--- src/rtl/fpu_pkg.sv ---
// rtl/fpu_pkg.sv - shared types and constants for the FPU dispatch block
package fpu_pkg;

  typedef enum logic [1:0] {
    IDLE  = 2'd0,
    ISSUE = 2'd1,
    WAIT  = 2'd2,
    WB    = 2'd3
  } state_e;

  localparam int FPR_ADDR_W = 5;
  localparam int FP_W       = 32;

  localparam int UNIT_NEG = 0;
  localparam int UNIT_ABS = 1;
  localparam int UNIT_ADD = 2;
  localparam int UNIT_MUL = 3;

endpackage

--- src/rtl/fpu_dispatch_timer.sv ---
// rtl/fpu_dispatch_timer.sv - WAIT-state watchdog counter for fpu_dispatch
module fpu_dispatch_timer #(
  parameter int TIMEOUT_CYCLES = 64
) (
  input  logic aclk,
  input  logic aresetn,
  input  logic clr_i,
  input  logic en_i,
  output logic expired_o
);

  localparam int CNT_W = $clog2(TIMEOUT_CYCLES) + 1;

  logic [CNT_W-1:0] cnt_q, cnt_d;

  always_comb begin
    cnt_d = cnt_q;
    if (clr_i) begin
      cnt_d = '0;
    end else if (en_i) begin
      cnt_d = cnt_q + CNT_W'(1);
    end
  end

  always_ff @(posedge aclk or negedge aresetn) begin
    if (!aresetn) begin
      cnt_q <= '0;
    end else begin
      cnt_q <= cnt_d;
    end
  end

  // Fires during the TIMEOUT_CYCLES-th WAIT cycle; the FSM leaves WAIT on that edge.
  assign expired_o = en_i && (cnt_q == CNT_W'(TIMEOUT_CYCLES - 1));

endmodule

--- src/rtl/fpu_dispatch.sv ---
// rtl/fpu_dispatch.sv - issues one FPU instruction to a valid-only unit and writes the result back
// Optional WAIT watchdog enabled by FPU_DISPATCH_TIMEOUT_EN.
module fpu_dispatch
  import fpu_pkg::*;
#(
  parameter int NUM_UNITS      = 4,
  parameter int OP_W           = 3,
  parameter int TIMEOUT_CYCLES = 64
) (
  input  logic                        aclk,
  input  logic                        aresetn,
  input  logic                        req_valid,
  input  logic [OP_W-1:0]             req_op,
  input  logic [FP_W-1:0]             req_a,
  input  logic [FP_W-1:0]             req_b,
  input  logic [FPR_ADDR_W-1:0]       req_rd,
  output logic                        busy,
  output logic [FP_W-1:0]             unit_a_data,
  output logic [FP_W-1:0]             unit_b_data,
  output logic [NUM_UNITS-1:0]        unit_a_valid,
  input  logic [FP_W*NUM_UNITS-1:0]   unit_c_data,
  input  logic [NUM_UNITS-1:0]        unit_c_valid,
  output logic                        wb_en,
  output logic [FPR_ADDR_W-1:0]       wb_addr,
  output logic [FP_W-1:0]             wb_data,
  output logic                        illegal_op,
  output logic                        timeout_err
);

  state_e state_q, state_d;

  logic [OP_W-1:0]       op_q, op_d;
  logic [FPR_ADDR_W-1:0] rd_q, rd_d;
  logic [FP_W-1:0]       a_q, a_d, b_q, b_d, res_q, res_d;
  logic                  busy_q, busy_d;
  logic [NUM_UNITS-1:0]  a_valid_q, a_valid_d;
  logic                  wb_en_q, wb_en_d;
  logic                  illegal_q, illegal_d;
  logic                  timeout_q, timeout_d;

  logic                  req_legal;
  logic                  sel_c_valid;
  logic [FP_W-1:0]       sel_c_data;
  logic                  timer_expired;

  assign req_legal = 32'(req_op) < 32'(NUM_UNITS);

  always_comb begin
    sel_c_valid = 1'b0;
    sel_c_data  = '0;
    for (int i = 0; i < NUM_UNITS; i++) begin
      if (op_q == OP_W'(i)) begin
        sel_c_valid = unit_c_valid[i];
        sel_c_data  = unit_c_data[FP_W*i +: FP_W];
      end
    end
  end

`ifdef FPU_DISPATCH_TIMEOUT_EN
  fpu_dispatch_timer #(
    .TIMEOUT_CYCLES(TIMEOUT_CYCLES)
  ) u_timer (
    .aclk     (aclk),
    .aresetn  (aresetn),
    .clr_i    (state_q == ISSUE),
    .en_i     (state_q == WAIT),
    .expired_o(timer_expired)
  );
`else
  assign timer_expired = 1'b0 && (TIMEOUT_CYCLES > 0);
`endif

  always_ff @(posedge aclk or negedge aresetn) begin
    if (!aresetn) begin
      state_q <= IDLE;
    end else begin
      state_q <= state_d;
    end
  end

  always_comb begin
    state_d = state_q;
    op_d    = op_q;
    rd_d    = rd_q;
    a_d     = a_q;
    b_d     = b_q;
    res_d   = res_q;
    case (state_q)
      IDLE: begin
        if (req_valid && req_legal) begin
          op_d    = req_op;
          rd_d    = req_rd;
          a_d     = req_a;
          b_d     = req_b;
          state_d = ISSUE;
        end
      end
      // A response in the ISSUE cycle is stale and is deliberately not looked at.
      ISSUE: state_d = WAIT;
      WAIT: begin
        if (sel_c_valid) begin
          res_d   = sel_c_data;
          state_d = WB;
        end else if (timer_expired) begin
          state_d = IDLE;
        end
      end
      WB:      state_d = IDLE;
      default: state_d = IDLE;
    endcase
  end

  // Outputs are registered, so they are derived from the state being entered.
  always_comb begin
    busy_d    = (state_d != IDLE);
    a_valid_d = '0;
    for (int i = 0; i < NUM_UNITS; i++) begin
      if (state_d == ISSUE && op_d == OP_W'(i)) begin
        a_valid_d[i] = 1'b1;
      end
    end
    wb_en_d   = (state_d == WB);
    illegal_d = (state_q == IDLE) && req_valid && !req_legal;
    timeout_d = (state_q == WAIT) && !sel_c_valid && timer_expired;
  end

  always_ff @(posedge aclk or negedge aresetn) begin
    if (!aresetn) begin
      op_q      <= '0;
      rd_q      <= '0;
      a_q       <= '0;
      b_q       <= '0;
      res_q     <= '0;
      busy_q    <= 1'b0;
      a_valid_q <= '0;
      wb_en_q   <= 1'b0;
      illegal_q <= 1'b0;
      timeout_q <= 1'b0;
    end else begin
      op_q      <= op_d;
      rd_q      <= rd_d;
      a_q       <= a_d;
      b_q       <= b_d;
      res_q     <= res_d;
      busy_q    <= busy_d;
      a_valid_q <= a_valid_d;
      wb_en_q   <= wb_en_d;
      illegal_q <= illegal_d;
      timeout_q <= timeout_d;
    end
  end

  assign busy         = busy_q;
  assign unit_a_data  = a_q;
  assign unit_b_data  = b_q;
  assign unit_a_valid = a_valid_q;
  assign wb_en        = wb_en_q;
  assign wb_addr      = rd_q;
  assign wb_data      = res_q;
  assign illegal_op   = illegal_q;
  assign timeout_err  = timeout_q;

endmodule
--- config.mk ---
export PLATFORM = asap7
export DESIGN_NAME = fpu_dispatch
export DESIGN_NICKNAME = d
export VERILOG_FILES = /design/src/rtl/fpu_pkg.sv /design/src/rtl/fpu_dispatch_timer.sv /design/src/rtl/fpu_dispatch.sv
export SDC_FILE = /design/constraint.sdc
export NUM_CORES = 1
export LEC_CHECK = 0
export BUFFER_PORTS_ARGS = -buffer_cell BUFx2_ASAP7_75t_R
export CAP_MARGIN = 20
export CORE_ASPECT_RATIO = 0.6
export CORE_UTILIZATION = 50
export CORNER = WC
export CTS_CLUSTER_DIAMETER = 50
export DETAILED_ROUTE_END_ITERATION = 7
export PLACE_DENSITY = 0.83
export SLEW_MARGIN = 0
export SYNTH_ARGS = -nofsm -noshare
export SYNTH_HDL_FRONTEND = slang
export SYNTH_SLANG_ARGS = --single-unit
--- constraint.sdc ---
# times in ps, capacitances in fF
create_clock -name aclk -period 420 [get_ports aclk]
set_clock_uncertainty 10 [all_clocks]
set_input_delay 84 -clock aclk [delete_from_list [all_inputs] [get_ports aclk]]
set_output_delay 84 -clock aclk [all_outputs]
set_load 2 [all_outputs]
Word-level counts from Yosys, hierarchy flattened
Cells that the tools add are included.
Cells by class
  multiplexer cells: 17
  reduce and logical (&&, ||, !) cells: 14
  equal/unequal tests: 11
  $lt $le $gt $ge: 1
Operators by type and width (number)
  $mux 32: 4
  $eq 3x2->1 const B: 4
  $mux 1: 8
  $pmux 2 s4: 1
  $logic_and 1x1->1: 7
  $eq 2x2->1 const B: 3
  $eq 3x1->1 const B: 2
  $logic_not 3->1: 2
  $mux 3: 2
  $eq 2x1->1 const B: 2
  $mux 2: 2
  $reduce_and 2->1: 2
  $lt 3x3->1 const B: 1
  $logic_not 2->1: 1
  $reduce_bool 2->1: 1
  $logic_not 1->1: 1
Word-level totals
  logic and storage cells: 53
  input bits: 207
  bits in registers: 113

Longest topological paths before layout
Gate-level depths: netlist of run 1.
  depth after elaboration: 10
  gate-level depth with buffers: 6

Least setup slack after synthesis of run 1
No wires, ideal clock.
  path kind: register to register
  from: register op_q[0]
  to: register res_q[4], in the netlist wb_data[4]
  library setup time: 34.9 ps
  path slack: 41.5 ps
  period minus slack after synthesis: 378.5 ps
  arrival time: 333.6 ps
  stages on the path, launching flop included: 7
  path through: DFFASRHQNx1 -> INVx1 -> AO211x2 -> BUFx4f -> BUFx4f -> AO31x2 -> OA31x2
Between the ends
  cells in the longest elaborated chain, start to end: 6
RTL lines
  start: declaration: line fpu_dispatch.sv:32  | logic [OP_W-1:0] op_q, op_d;
  start signal: assignment: line fpu_dispatch.sv:140  | op_q <= op_d;
  $logic_not 3->1: line fpu_dispatch.sv:52  | if (op_q == OP_W'(i)) begin
  $mux 1 (4 in a row): line fpu_dispatch.sv:52
  $reduce_and 2->1 (no line)
  end signal: assignment: line fpu_dispatch.sv:144  | res_q <= res_d;
  end: declaration: line fpu_dispatch.sv:34  | logic [FP_W-1:0] a_q, a_d, b_q, b_d, res_q, res_d;
Several ways; a longest one is shown, not always the timed one.
A chain may end at the register's enable or synchronous reset.

Final worst setup path of run 1
  from: register state_q[1]
  to: register res_q[28], in the netlist wb_data[28]
Between the ends
  cells in the longest elaborated chain, start to end: 2
RTL lines
  start: declaration: line fpu_dispatch.sv:30  | state_e state_q, state_d;
  start signal: assignment: line fpu_dispatch.sv:77  | state_q <= state_d;
  $eq 2x2->1: line fpu_dispatch.sv:88  | case (state_q)
  $reduce_and 2->1 (no line)
No other way between the ends.

==> results.md, run 1 <==
* I/O Pins at 316
* Post-DP HPWL at 1918 µm
* Register area share after synthesis at 45.20%
* CTS tree: done
* Row cnt at 39
* Vias in the first global route at 7450
* Layout cell share with drive strength beyond 1 at 48.14%
* Fin Hold WS at -4.286 ps
* Drt pass-1 iters at 4
* Drt drc at 0
* Clock slew at reported path FFs at 22 ps
* Starting Density at 50.81%
* Area Overhead vs Synth at 38.89%
* Avg Vias per Cell at 6.881
* Total number of vias at 8326
* GR Overflow Total at 0
* Asr flop ratio synth at 100.0%
* Warnings from Yosys at 1
* Clk buf depth at 2
* Fmax at 2530 MHz
* Setup CP Type: reg2reg
* Largest net degree at the start of global routing at 66
* Status: complete, but fails checks
* RSZ-0062 raised after global routing: false
* Std-Cell Core Area at 186.5 µm²
* Drt wl/cell at 2.146 µm
* Class of the most critical hold timing path: in2async
* Syn Inst Count at 662
* Max_cap viols at 0
* Root buf cell: BUFx4
* # port buffers at 314
* Count of final setup violators at 0
* Finished Cell Area at 131.6 µm²
* Number of CTS-inserted buffers at 17
* Crit path launch type: register
* Avg Inst Size Synth at 0.1432 µm²
* Pleak at 1295 nW
* Ant diodes at 0
* Die X at 19.77 µm
* Arrival time at the worst endpoint at 471 ps
* DP Area at 123.0 µm²
* Req. time, crit path at 496 ps
* DIE HEIGHT at 12.66 µm
* VDD IR max at 5.550 mV
* Critical-path cell list: INVx1 -> AND3x1 -> BUFx6f -> AO31x2 -> OA31x2
* First DRT Iteration DRCs at 200
* Clock Sinks at 113
* Final GP Congestion at 0.5617
* Delay-heaviest family, CP: flip-flops
* Failing checks: hold timing
* Clock latency on the worst-skew pair at 121 ps
* Die Area at 250.4 µm²
* PD cells at 12890 nW/µm²
* Post-route ant nets at 0
* Worst Setup End Kind: register
* First-pass GRT wire length at 3919 µm
* Worst path max stage delay at 103 ps
* Seq cells post-synth at 113
* Slew HR at 43.74%
* Setup TNS at 0 ps
* Final Cycle Share at 94.09%
* Synth area leaders: DFFASRHQNx1 45%, AO21x1 10%, AO31x2 7.9%
* Top_reg_cell synth: DFFASRHQNx1
* Worst path bufs/invs at 2
* Final Hold Viols at 5
* Cell area after synthesis at 94.77 µm²
* Largest area contributor in the netlist: DFFASRHQNx1
* Post-synth top area share at 45.20%
* Gr usage total at 12.20%
* Crit path max-delay cell type: DFFASRHQNx1
* H-tree levels at 4
* Top fanout value on the critical path at 21
* WL final at 2597 µm
* Post-CTS sizing at 0
* Fillers at 995
* Min Clock Period, post-route at 395.2 ps
* Unique masters post-synth at 22
* Tightest Pin Transition at 180.0 ps
* Final nets at 1326
* Final Max Slew Viols at 0
[repair_timing]
action                                  CTS  global route
setup buffers                             0             0
hold buffers                             29            19
endpoints found under the setup margin    0             0
hold endpoints to repair                 78            19
[final timing paths]
check / from / to / slack [ps] / cells past startpoint
setup / recovery: state_q[1] / wb_data[28] / 25 / 5
hold / removal: aresetn / unit_b_data[6] / -4 / 2
setup reg to reg: state_q[1] / wb_data[28] / 25 / 5
hold reg to reg: op_q[2] / op_q[2] / 92 / 1
max in group asynchronous: aresetn / unit_b_data[26] / 249 / 3
min in group aclk: req_b[28] / unit_b_data[28] / 4 / 3
[worst reg2reg max path: stages, from the launching register on]
cell,delay (ps)
DFFASRHQNx1,103
INVx1,21
AND3x1,78
BUFx6f,68
AO31x2,41
OA31x2,39
[cell usage in the layout, fill, tap and decap left out, drive strengths merged]
cell | synthesis | layout
INV | 115 | 125
OAI21 | 18 | 18
AO32 | 28 | 28
AOI22 | 18 | 18
AO211 | 2 | 2
NAND3 | 1 | 1
NOR2 | 1 | 1
TIEHI | 1 | 113
AO21 | 108 | 108
OA31 | 14 | 14
DFFASRHQN | 113 | 113
AO31 | 32 | 32
AND3 | 72 | 72
AND2 | 72 | 72
NAND2 | 2 | 2
OA21 | 3 | 3
XOR2 | 1 | 1
TIELO | 1 | 1
BUF | 60 | 408
[cell usage after synthesis, drive strengths merged (3+ instances only)]
cell type	instances
INV	115
AND3	72
DFFASRHQN	113
AOI22	18
AO21	108
AO31	32
OA31	14
BUF	60
OAI21	18
OA21	3
AND2	72
AO32	28
[routing by layer]
| layer | up-vias | track usage [%] | wire [µm] |
|---|---|---|---|
| M1 | 3037 | - | - |
| M2 | 4287 | 28.69 | 859 |
| M3 | 821 | 21.85 | 1121 |
| M4 | 181 | 6.795 | 490 |
| M5 | 0 | 3.484 | 126 |
| M6 | 0 | 0 | 0 |
| M7 | - | 0 | 0 |
[area by class of cell]
class | instances | area, µm² | share of cell area, %
repair buffers | 386 | 29.28 | 22.24
clock buffers | 22 | 4.228 | 3.212
well taps | 78 | 2.274 | 1.728
inverters | 115 | 5.088 | 3.866
tie cells | 114 | 4.986 | 3.788
clock inverters | 10 | 0.8894 | 0.6757
flip-flops and latches | 113 | 42.84 | 32.54
multi-input cells | 372 | 42.05 | 31.95
[through the flow]
stage          hold slack (ps)  util (%)  instances  setup slack, ps  total power, W
6_report                -4.286     70.58       1210            24.81        0.001697
3_5_place_dp             89.72     65.96       1130            32.48        0.001406
2_1_floorplan            45.75         -        774            41.50        0.001177
5_1_grt                0.05190     70.58       1210            13.07        0.001756
3_3_place_gp             88.58     65.96       1130            37.18        0.001395
4_1_cts                 0.2297     69.83       1191            25.55        0.001696
[state kept, by name, indices dropped and copies added (netlist names)]
register      flops
unit_b_data      32
op_q              3
wb_addr           5
busy              1
unit_a_valid      4
unit_a_data      32
state_q           2
illegal_op        1
wb_en             1
wb_data          32
[power breakdown]
group	switching [W]	internal [W]	total, W
clock network	0.000113	0.000172	0.000285
logic	0.000503	0.000436	0.000940
registers	0.0000472	0.000425	0.000472
total	0.000663	0.00103	0.00170
[cells by family after synthesis]
logic type / count (synthesis) / share of synthesized area (%)
xor gates and xnor gates: 1 / 0.1692
and+or+nand+nor: 148 / 13.88
DFF: 113 / 45.20
buffers and inverters: 175 / 10.34
other: 2 / 0.09231
AOI/OAI and AO/OA: 223 / 30.32
(Power assumes the default switching activity.)
==> run 2: changes to the inputs <==
--- a/config.mk
+++ b/config.mk
@@ -12,7 +12,7 @@
 export CORNER = WC
 export CTS_CLUSTER_DIAMETER = 50
 export DETAILED_ROUTE_END_ITERATION = 7
-export PLACE_DENSITY = 0.83
+export PLACE_DENSITY_LB_ADDON = 0.2
 export SLEW_MARGIN = 0
 export SYNTH_ARGS = -nofsm -noshare
 export SYNTH_HDL_FRONTEND = slang
==> results.md, run 2 (same netlist as run 1, synthesis figures left out) <==
* Commonest non-fill, non-tap cell in the layout: BUFx2 (unchanged)
* Row cnt at 39 (unchanged)
* Slew HR at 56.56% (was 43.74%)
* Clock latency on the worst-skew pair at 121 ps (about the same)
* GR Overflow Total at 0 (unchanged)
* Setup WS post-layout at 13.40 ps (was 24.81 ps)
* I/O Pins at 316 (unchanged)
* Pre-CTS setup slack at 15.11 ps (was 32.48 ps)
* PD cells at 12630 nW/µm² (was 12890 nW/µm²)
* Final Cycle Share at 96.81% (was 94.09%)
* Gr usage total at 12.36% (was 12.20%)
* Number of CTS-inserted buffers at 17 (unchanged)
* Critical-path cell list: INVx1 -> AO211x2 -> BUFx3 -> AO31x2 -> OA31x2 (was INVx1 -> AND3x1 -> BUFx6f -> AO31x2 -> OA31x2)
* Die X at 19.77 µm (unchanged)
* VDD IR max at 5.205 mV (was 5.550 mV)
* DIE HEIGHT at 12.66 µm (unchanged)
* CTS tree: done (unchanged)
* Fmax at 2459 MHz (was 2530 MHz)
* Post-CTS Setup Inserts at 0 (unchanged)
* Drt pass-1 iters at 4 (unchanged)
* Placed insts at 1131 (was 1130)
* Arrival time at the worst endpoint at 485 ps (was 471 ps)
* Post-route ant nets at 0 (unchanged)
* Pleak at 1320 nW (was 1295 nW)
* Worst Setup End Kind: register (unchanged)
* Final nets at 1354 (was 1326)
* Area Overhead vs Synth at 41.15% (was 38.89%)
* Status: completed (was complete, but fails checks)
* H-tree levels at 4 (unchanged)
* Crit path launch type: register (unchanged)
* Setup TNS at 0 ps (unchanged)
* Finished Cell Area at 133.8 µm² (was 131.6 µm²)
* Ant diodes at 0 (unchanged)
* Clock slew at reported path FFs at 22 ps (about the same)
* Fillers at 959 (was 995)
* WL final at 2595 µm (was 2597 µm)
* Final Hold Viols at 0 (was 5)
* Post-Layout Cell Count at 1238 (was 1210)
* Min Clock Period, post-route at 406.6 ps (was 395.2 ps)
* Top fanout value on the critical path at 15 (was 21)
* RSZ-0062 raised after global routing: false (unchanged)
* Die Area at 250.4 µm² (unchanged)
* Root buf cell: BUFx4 (unchanged)
* Worst path bufs/invs at 2 (unchanged)
* Req. time, crit path at 498 ps (was 496 ps)
* Tightest Pin Transition at 139.0 ps (was 180.0 ps)
* Total number of vias at 8439 (was 8326)
* Drt wl/cell at 2.096 µm (was 2.146 µm)
* Drt drc at 0 (unchanged)
* # port buffers at 314 (unchanged)
* Final GP Congestion at 0.5698 (was 0.5617)
* Avg Vias per Cell at 6.817 (was 6.881)
* DP Area at 123.1 µm² (was 123.0 µm²)
* Setup CP Type: reg2reg (unchanged)
* First DRT Iteration DRCs at 189 (was 200)
* Class of the most critical hold timing path: in2reg (was in2async)
* Vias in the first global route at 7865 (was 7450)
* Layout cell share with drive strength beyond 1 at 49.40% (was 48.14%)
* Std-Cell Core Area at 186.5 µm² (unchanged)
* Clock Sinks at 113 (unchanged)
* Worst path max stage delay at 103 ps (about the same)
* Largest net degree at the start of global routing at 66 (unchanged)
* Most frequent cells in the layout: 391 x BUFx2, 113 x INVx1, 113 x DFFASRHQNx1, 113 x TIEHIx1, 108 x AO21x1 (was 363 x BUFx2, 113 x INVx1, 113 x DFFASRHQNx1, 113 x TIEHIx1, 108 x AO21x1)
* First-pass GRT wire length at 3973 µm (was 3919 µm)
* Delay-heaviest family, CP: compound AO/OA/AOI/OAI gates (was flip-flops)
* Crit path max-delay cell type: DFFASRHQNx1 (unchanged)
* Count of final setup violators at 0 (unchanged)
* Starting Density at 50.81% (unchanged)
* Clk buf depth at 2 (unchanged)
* Max_cap viols at 0 (unchanged)
* Post-DP HPWL at 1882 µm (was 1918 µm)
* Final Max Slew Viols at 0 (unchanged)
==> run 2: cell type report <==
class / instances / area [µm²] / area share (%)
tie: 114 / 4.986 / 3.728
multi-input combinational: 372 / 42.05 / 31.43
inverter: 115 / 5.088 / 3.804
sequential: 113 / 42.84 / 32.02
tap: 78 / 2.274 / 1.700
timing repair buffer: 414 / 31.48 / 23.53
clock buffer: 18 / 3.543 / 2.648
clock inverter: 14 / 1.516 / 1.134
==> run 2: what timing repair did <==
action                                 4_1_cts  5_1_grt
setup endpoints to repair                    0        7
hold buffers                                60       15
endpoints found under the hold margin       98       15
==> run 2: power breakdown <==
| group | internal [W] | total [W] | leakage [nW] | switching, W |
|---|---|---|---|---|
| sequential | 0.000425 | 0.000471 | 261 | 0.0000456 |
| clock | 0.000152 | 0.000272 | 94.5 | 0.000120 |
| combinational | 0.000441 | 0.000947 | 964 | 0.000505 |
==> run 2: per-stage QoR <==
step	hold WS, ps	power [W]	utilization, %
floorplan	45.75	0.001177	-
global placement	89.90	0.001399	66.03
detailed placement	91.19	0.001406	66.03
CTS	0.01496	0.001685	71.12
global route	2.673	0.001749	71.72
finish	7.655	0.001689	71.72
==> run 2: worst paths after layout <==
check,start,to,slack (ps),depth (start not counted)
setup / recovery,op_q[0],wb_data[4],13,5
hold reg to reg,unit_a_data[11],unit_a_data[11],92,2
max in group asynchronous,aresetn,unit_b_data[2],333,3
setup reg to reg,op_q[0],wb_data[4],13,5
min in group asynchronous,aresetn,unit_b_data[7],11,3
hold / removal,req_op[1],unit_a_valid[0],8,4
==> run 2: per-layer routing <==
| layer | wire length, µm | vias up | GRT usage [%] |
|---|---|---|---|
| M5 | 161 | 6 | 4.421 |
| M6 | 0 | 0 | 0 |
| M1 | - | 3093 | - |
| M4 | 450 | 211 | 6.623 |
| M7 | 0 | - | 0 |
| M3 | 1110 | 811 | 21.70 |
| M2 | 872 | 4318 | 28.98 |
==> run 2: worst min-delay path, cell delays in order <==
cell and delay [ps]:
BUFx2 19, BUFx2 25, INVx1 12, AND3x1 22
==> run 3: changes to the inputs <==
--- a/config.mk
+++ b/config.mk
@@ -5,13 +5,15 @@
 export SDC_FILE = /design/constraint.sdc
 export NUM_CORES = 1
 export LEC_CHECK = 0
+export ABC_AREA = 1
 export BUFFER_PORTS_ARGS = -buffer_cell BUFx2_ASAP7_75t_R
 export CAP_MARGIN = 20
 export CORE_ASPECT_RATIO = 0.6
-export CORE_UTILIZATION = 50
+export CORE_UTILIZATION = 25
 export CORNER = WC
 export CTS_CLUSTER_DIAMETER = 50
 export DETAILED_ROUTE_END_ITERATION = 7
+export GPL_ROUTABILITY_DRIVEN = 0
 export PLACE_DENSITY_LB_ADDON = 0.2
 export SLEW_MARGIN = 0
 export SYNTH_ARGS = -nofsm -noshare
==> results.md, run 3 <==
* Status: complete, but fails checks (was completed)
* Failing checks: setup timing
* H-tree levels at 4 (unchanged)
* Drt wl/cell at 2.041 µm (was 2.096 µm)
* Min Clock Period, post-route at 423.9 ps (was 406.6 ps)
* VDD IR max at 4.167 mV (was 5.205 mV)
* Max_cap viols at 0 (unchanged)
* Ant diodes at 0 (unchanged)
* Fin Hold WS at 6.765 ps (was 7.655 ps)
* First DRT Iteration DRCs at 103 (was 189)
* Clk buf depth at 2 (unchanged)
* Most frequent CP cell: NAND2x1
* Fillers at 1907 (was 959)
* Die Area at 441.5 µm² (was 250.4 µm²)
* Die X at 26.47 µm (was 19.77 µm)
* GR Overflow Total at 0 (unchanged)
* Crit path launch type: register (unchanged)
* Root buf cell: BUFx8 (was BUFx4)
* Cell area after synthesis at 89.81 µm² (was 94.77 µm²)
* Crit path max-delay cell type: DFFASRHQNx1 (unchanged)
* Worst path max stage delay at 110 ps (was 103 ps)
* Gr usage total at 7.279% (was 12.36%)
* Avg Inst Size Synth at 0.1403 µm² (was 0.1432 µm²)
* PD cells at 12910 nW/µm² (was 12630 nW/µm²)
* Count leader, synth: INVx1 (unchanged)
* Setup CP Type: reg2reg (unchanged)
* Row cnt at 54 (was 39)
* Seq cells post-synth at 113 (unchanged)
* Count of final setup violators at 6 (was 0)
* Total number of vias at 7603 (was 8439)
* Top_reg_cell synth: DFFASRHQNx1 (unchanged)
* Final Max Slew Viols at 0 (unchanged)
* Commonest non-fill, non-tap cell in the layout: BUFx2 (unchanged)
* Number of CTS-inserted buffers at 17 (unchanged)
* Tightest Pin Transition at 147.8 ps (was 139.0 ps)
* Drt drc at 0 (unchanged)
* Req. time, crit path at 486 ps (was 498 ps)
* Post-route ant nets at 0 (unchanged)
* I/O Pins at 316 (unchanged)
* Arrival time at the worst endpoint at 490 ps (was 485 ps)
* Post-layout util at 38.34% (was 71.72%)
* Class of the most critical hold timing path: in2async (was in2reg)
* Syn Inst Count at 640 (was 662)
* Clock latency on the worst-skew pair at 112 ps (was 121 ps)
* Final nets at 1377 (was 1354)
* Final Cycle Share at 100.9% (was 96.81%)
* Post-synth top area share at 47.69% (was 45.20%)
* Std-Cell Core Area at 355.9 µm² (was 186.5 µm²)
* Fmax at 2359 MHz (was 2459 MHz)
* Critical-path cell list: INVx1 -> NOR2x1 -> NAND3x1 -> NAND2x1 -> OAI21x1 -> BUFx6f -> BUFx12f -> NAND2x1 -> NAND2x2 (was INVx1 -> AO211x2 -> BUFx3 -> AO31x2 -> OA31x2)
* Layout cell share with drive strength beyond 1 at 49.11% (was 49.40%)
* Post-Layout Cell Count at 1291 (was 1238)
* First-pass GRT wire length at 3997 µm (was 3973 µm)
* Largest net degree at the start of global routing at 43 (was 66)
* Largest area contributor in the netlist: DFFASRHQNx1 (unchanged)
* Clock slew at reported path FFs at 17 ps (was 22 ps)
* Avg Vias per Cell at 5.889 (was 6.817)
* Worst Setup End Kind: register (unchanged)
* # port buffers at 314 (unchanged)
* Register area share after synthesis at 47.69% (was 45.20%)
* Vias in the first global route at 7627 (was 7865)
* Final Hold Viols at 0 (unchanged)
* Placed insts at 1179 (was 1131)
* Setup WS post-layout at -3.916 ps (was 13.40 ps)
* Pleak at 1396 nW (was 1320 nW)
* Slew HR at 53.82% (was 56.56%)
* Drt pass-1 iters at 3 (was 4)
* RSZ-0062 raised after global routing: true (was false)
* Clock Sinks at 113 (unchanged)
* CTS tree: done (unchanged)
* Area Overhead vs Synth at 51.90% (was 41.15%)
* Post-DP HPWL at 2045 µm (was 1882 µm)
* Most frequent cells in the layout: 404 x BUFx2, 121 x INVx1, 113 x DFFASRHQNx1, 113 x TIEHIx1, 98 x NAND2x1 (was 391 x BUFx2, 113 x INVx1, 113 x DFFASRHQNx1, 113 x TIEHIx1, 108 x AO21x1)
* Synth area leaders: DFFASRHQNx1 48%, AOI22x1 10%, NAND2x1 10% (was DFFASRHQNx1 45%, AO21x1 10%, AO31x2 7.9%)
* Unique masters post-synth at 24 (was 22)
* DIE HEIGHT at 16.68 µm (was 12.66 µm)
* Top fanout value on the critical path at 5 (was 15)
* Starting Density at 25.24% (was 50.81%)
* WL final at 2635 µm (was 2595 µm)
* Warnings from Yosys at 1 (unchanged)
* Synth top cells by count: 121 x INVx1, 113 x DFFASRHQNx1, 105 x NAND2x1, 72 x AND2x2, 71 x AO21x1 (was 115 x INVx1, 113 x DFFASRHQNx1, 108 x AO21x1, 72 x AND2x2, 72 x AND3x1)
* Asr flop ratio synth at 100.0% (unchanged)
[run 3: changes by cell type in the layout (fill, tap and decap cells not counted), moves of 17 or more]
cell,change
NAND2x1,+96
AOI22x1,+46
AND3x1,-69
NAND2x2,+37
AO21x1,-37
AO31x2,-32
AO32x1,-28
OAI21x1,-17
[run 3: final cells by class]
type / instances / area (µm²) / share of cell area [%]
Timing Repair Buffer: 434 / 33.93 / 24.87
Multi-Input combinational cell: 367 / 38.90 / 28.51
Tap cell: 108 / 3.149 / 2.308
Clock inverter: 6 / 0.4811 / 0.3527
Tie cell: 114 / 4.986 / 3.655
Sequential cell: 113 / 42.84 / 31.40
Inverter: 123 / 5.424 / 3.976
Clock buffer: 26 / 6.721 / 4.927
[run 3: logic make-up (layout without fill, tap and decap cells)]
logic type | count (synthesis) | after routing | share of synthesized area, %
compound gates | 137 | 137 | 17.56
xor+xnor | 1 | 1 | 0.1786
flops | 113 | 113 | 47.69
simple gates | 229 | 229 | 24.98
buf+inv | 158 | 589 | 9.481
other cells | 2 | 114 | 0.09740
[run 3: power breakdown]
part	leakage (nW)	switching, W	internal, W
sequential	254	0.0000310	0.000400
combinational	991	0.000500	0.000439
clock	151	0.000122	0.000268
total	1400	0.000653	0.00111
[run 3: metal layers]
layer	wire [µm]	global-route usage (%)
M2	1037	15.38
M3	1139	13.37
M4	210	3.045
M6	0	0
M5	248	4.318
M7	0	0
[run 3: critical path, delay by kind of cell, from the launching register on]
kind | cells | cell delay (ps)
buffers and inverters | 3 | 104
AOI/OAI and AO/OA | 1 | 44
DFF | 1 | 110
and+or+nand+nor | 5 | 118
[run 3: final timing paths]
check | depth (start not counted) | startpoint | endpoint | slack (ps)
worst max-delay path | 9 | op_q[2] | wb_data[8] | -4
worst min-delay path | 2 | aresetn | wb_data[13] | 7
worst max register to register | 9 | op_q[2] | wb_data[8] | -4
worst min register to register | 3 | wb_data[31] | wb_data[31] | 95
max in group asynchronous | 3 | aresetn | unit_b_data[1] | 252
min in group aclk | 3 | req_op[0] | unit_a_valid[1] | 15
[run 3: repair_timing]
item	4_1_cts	5_1_grt
endpoints found under the setup margin	31	32
gates resized for setup	6	24
setup buffers	1	2
hold buffers	74	0
pin swaps	1	5
hold endpoints to repair	111	0
cloned	0	3
[run 3: metrics by stage]
step | setup slack [ps] | power, W | instance area (µm²) | setup TNS [ps]
after CTS | -3.636 | 0.001749 | 134.9 | -26.34
after global routing | -15.38 | 0.001838 | 136.4 | -265.2
after detailed placement | -2.586 | 0.001336 | 121.9 | -18.59
after floorplan | -10.29 | 0.001091 | 94.71 | -298.3
after global placement | -4.357 | 0.001335 | 121.9 | -40.67
final | -3.916 | 0.001761 | 136.4 | -12.21
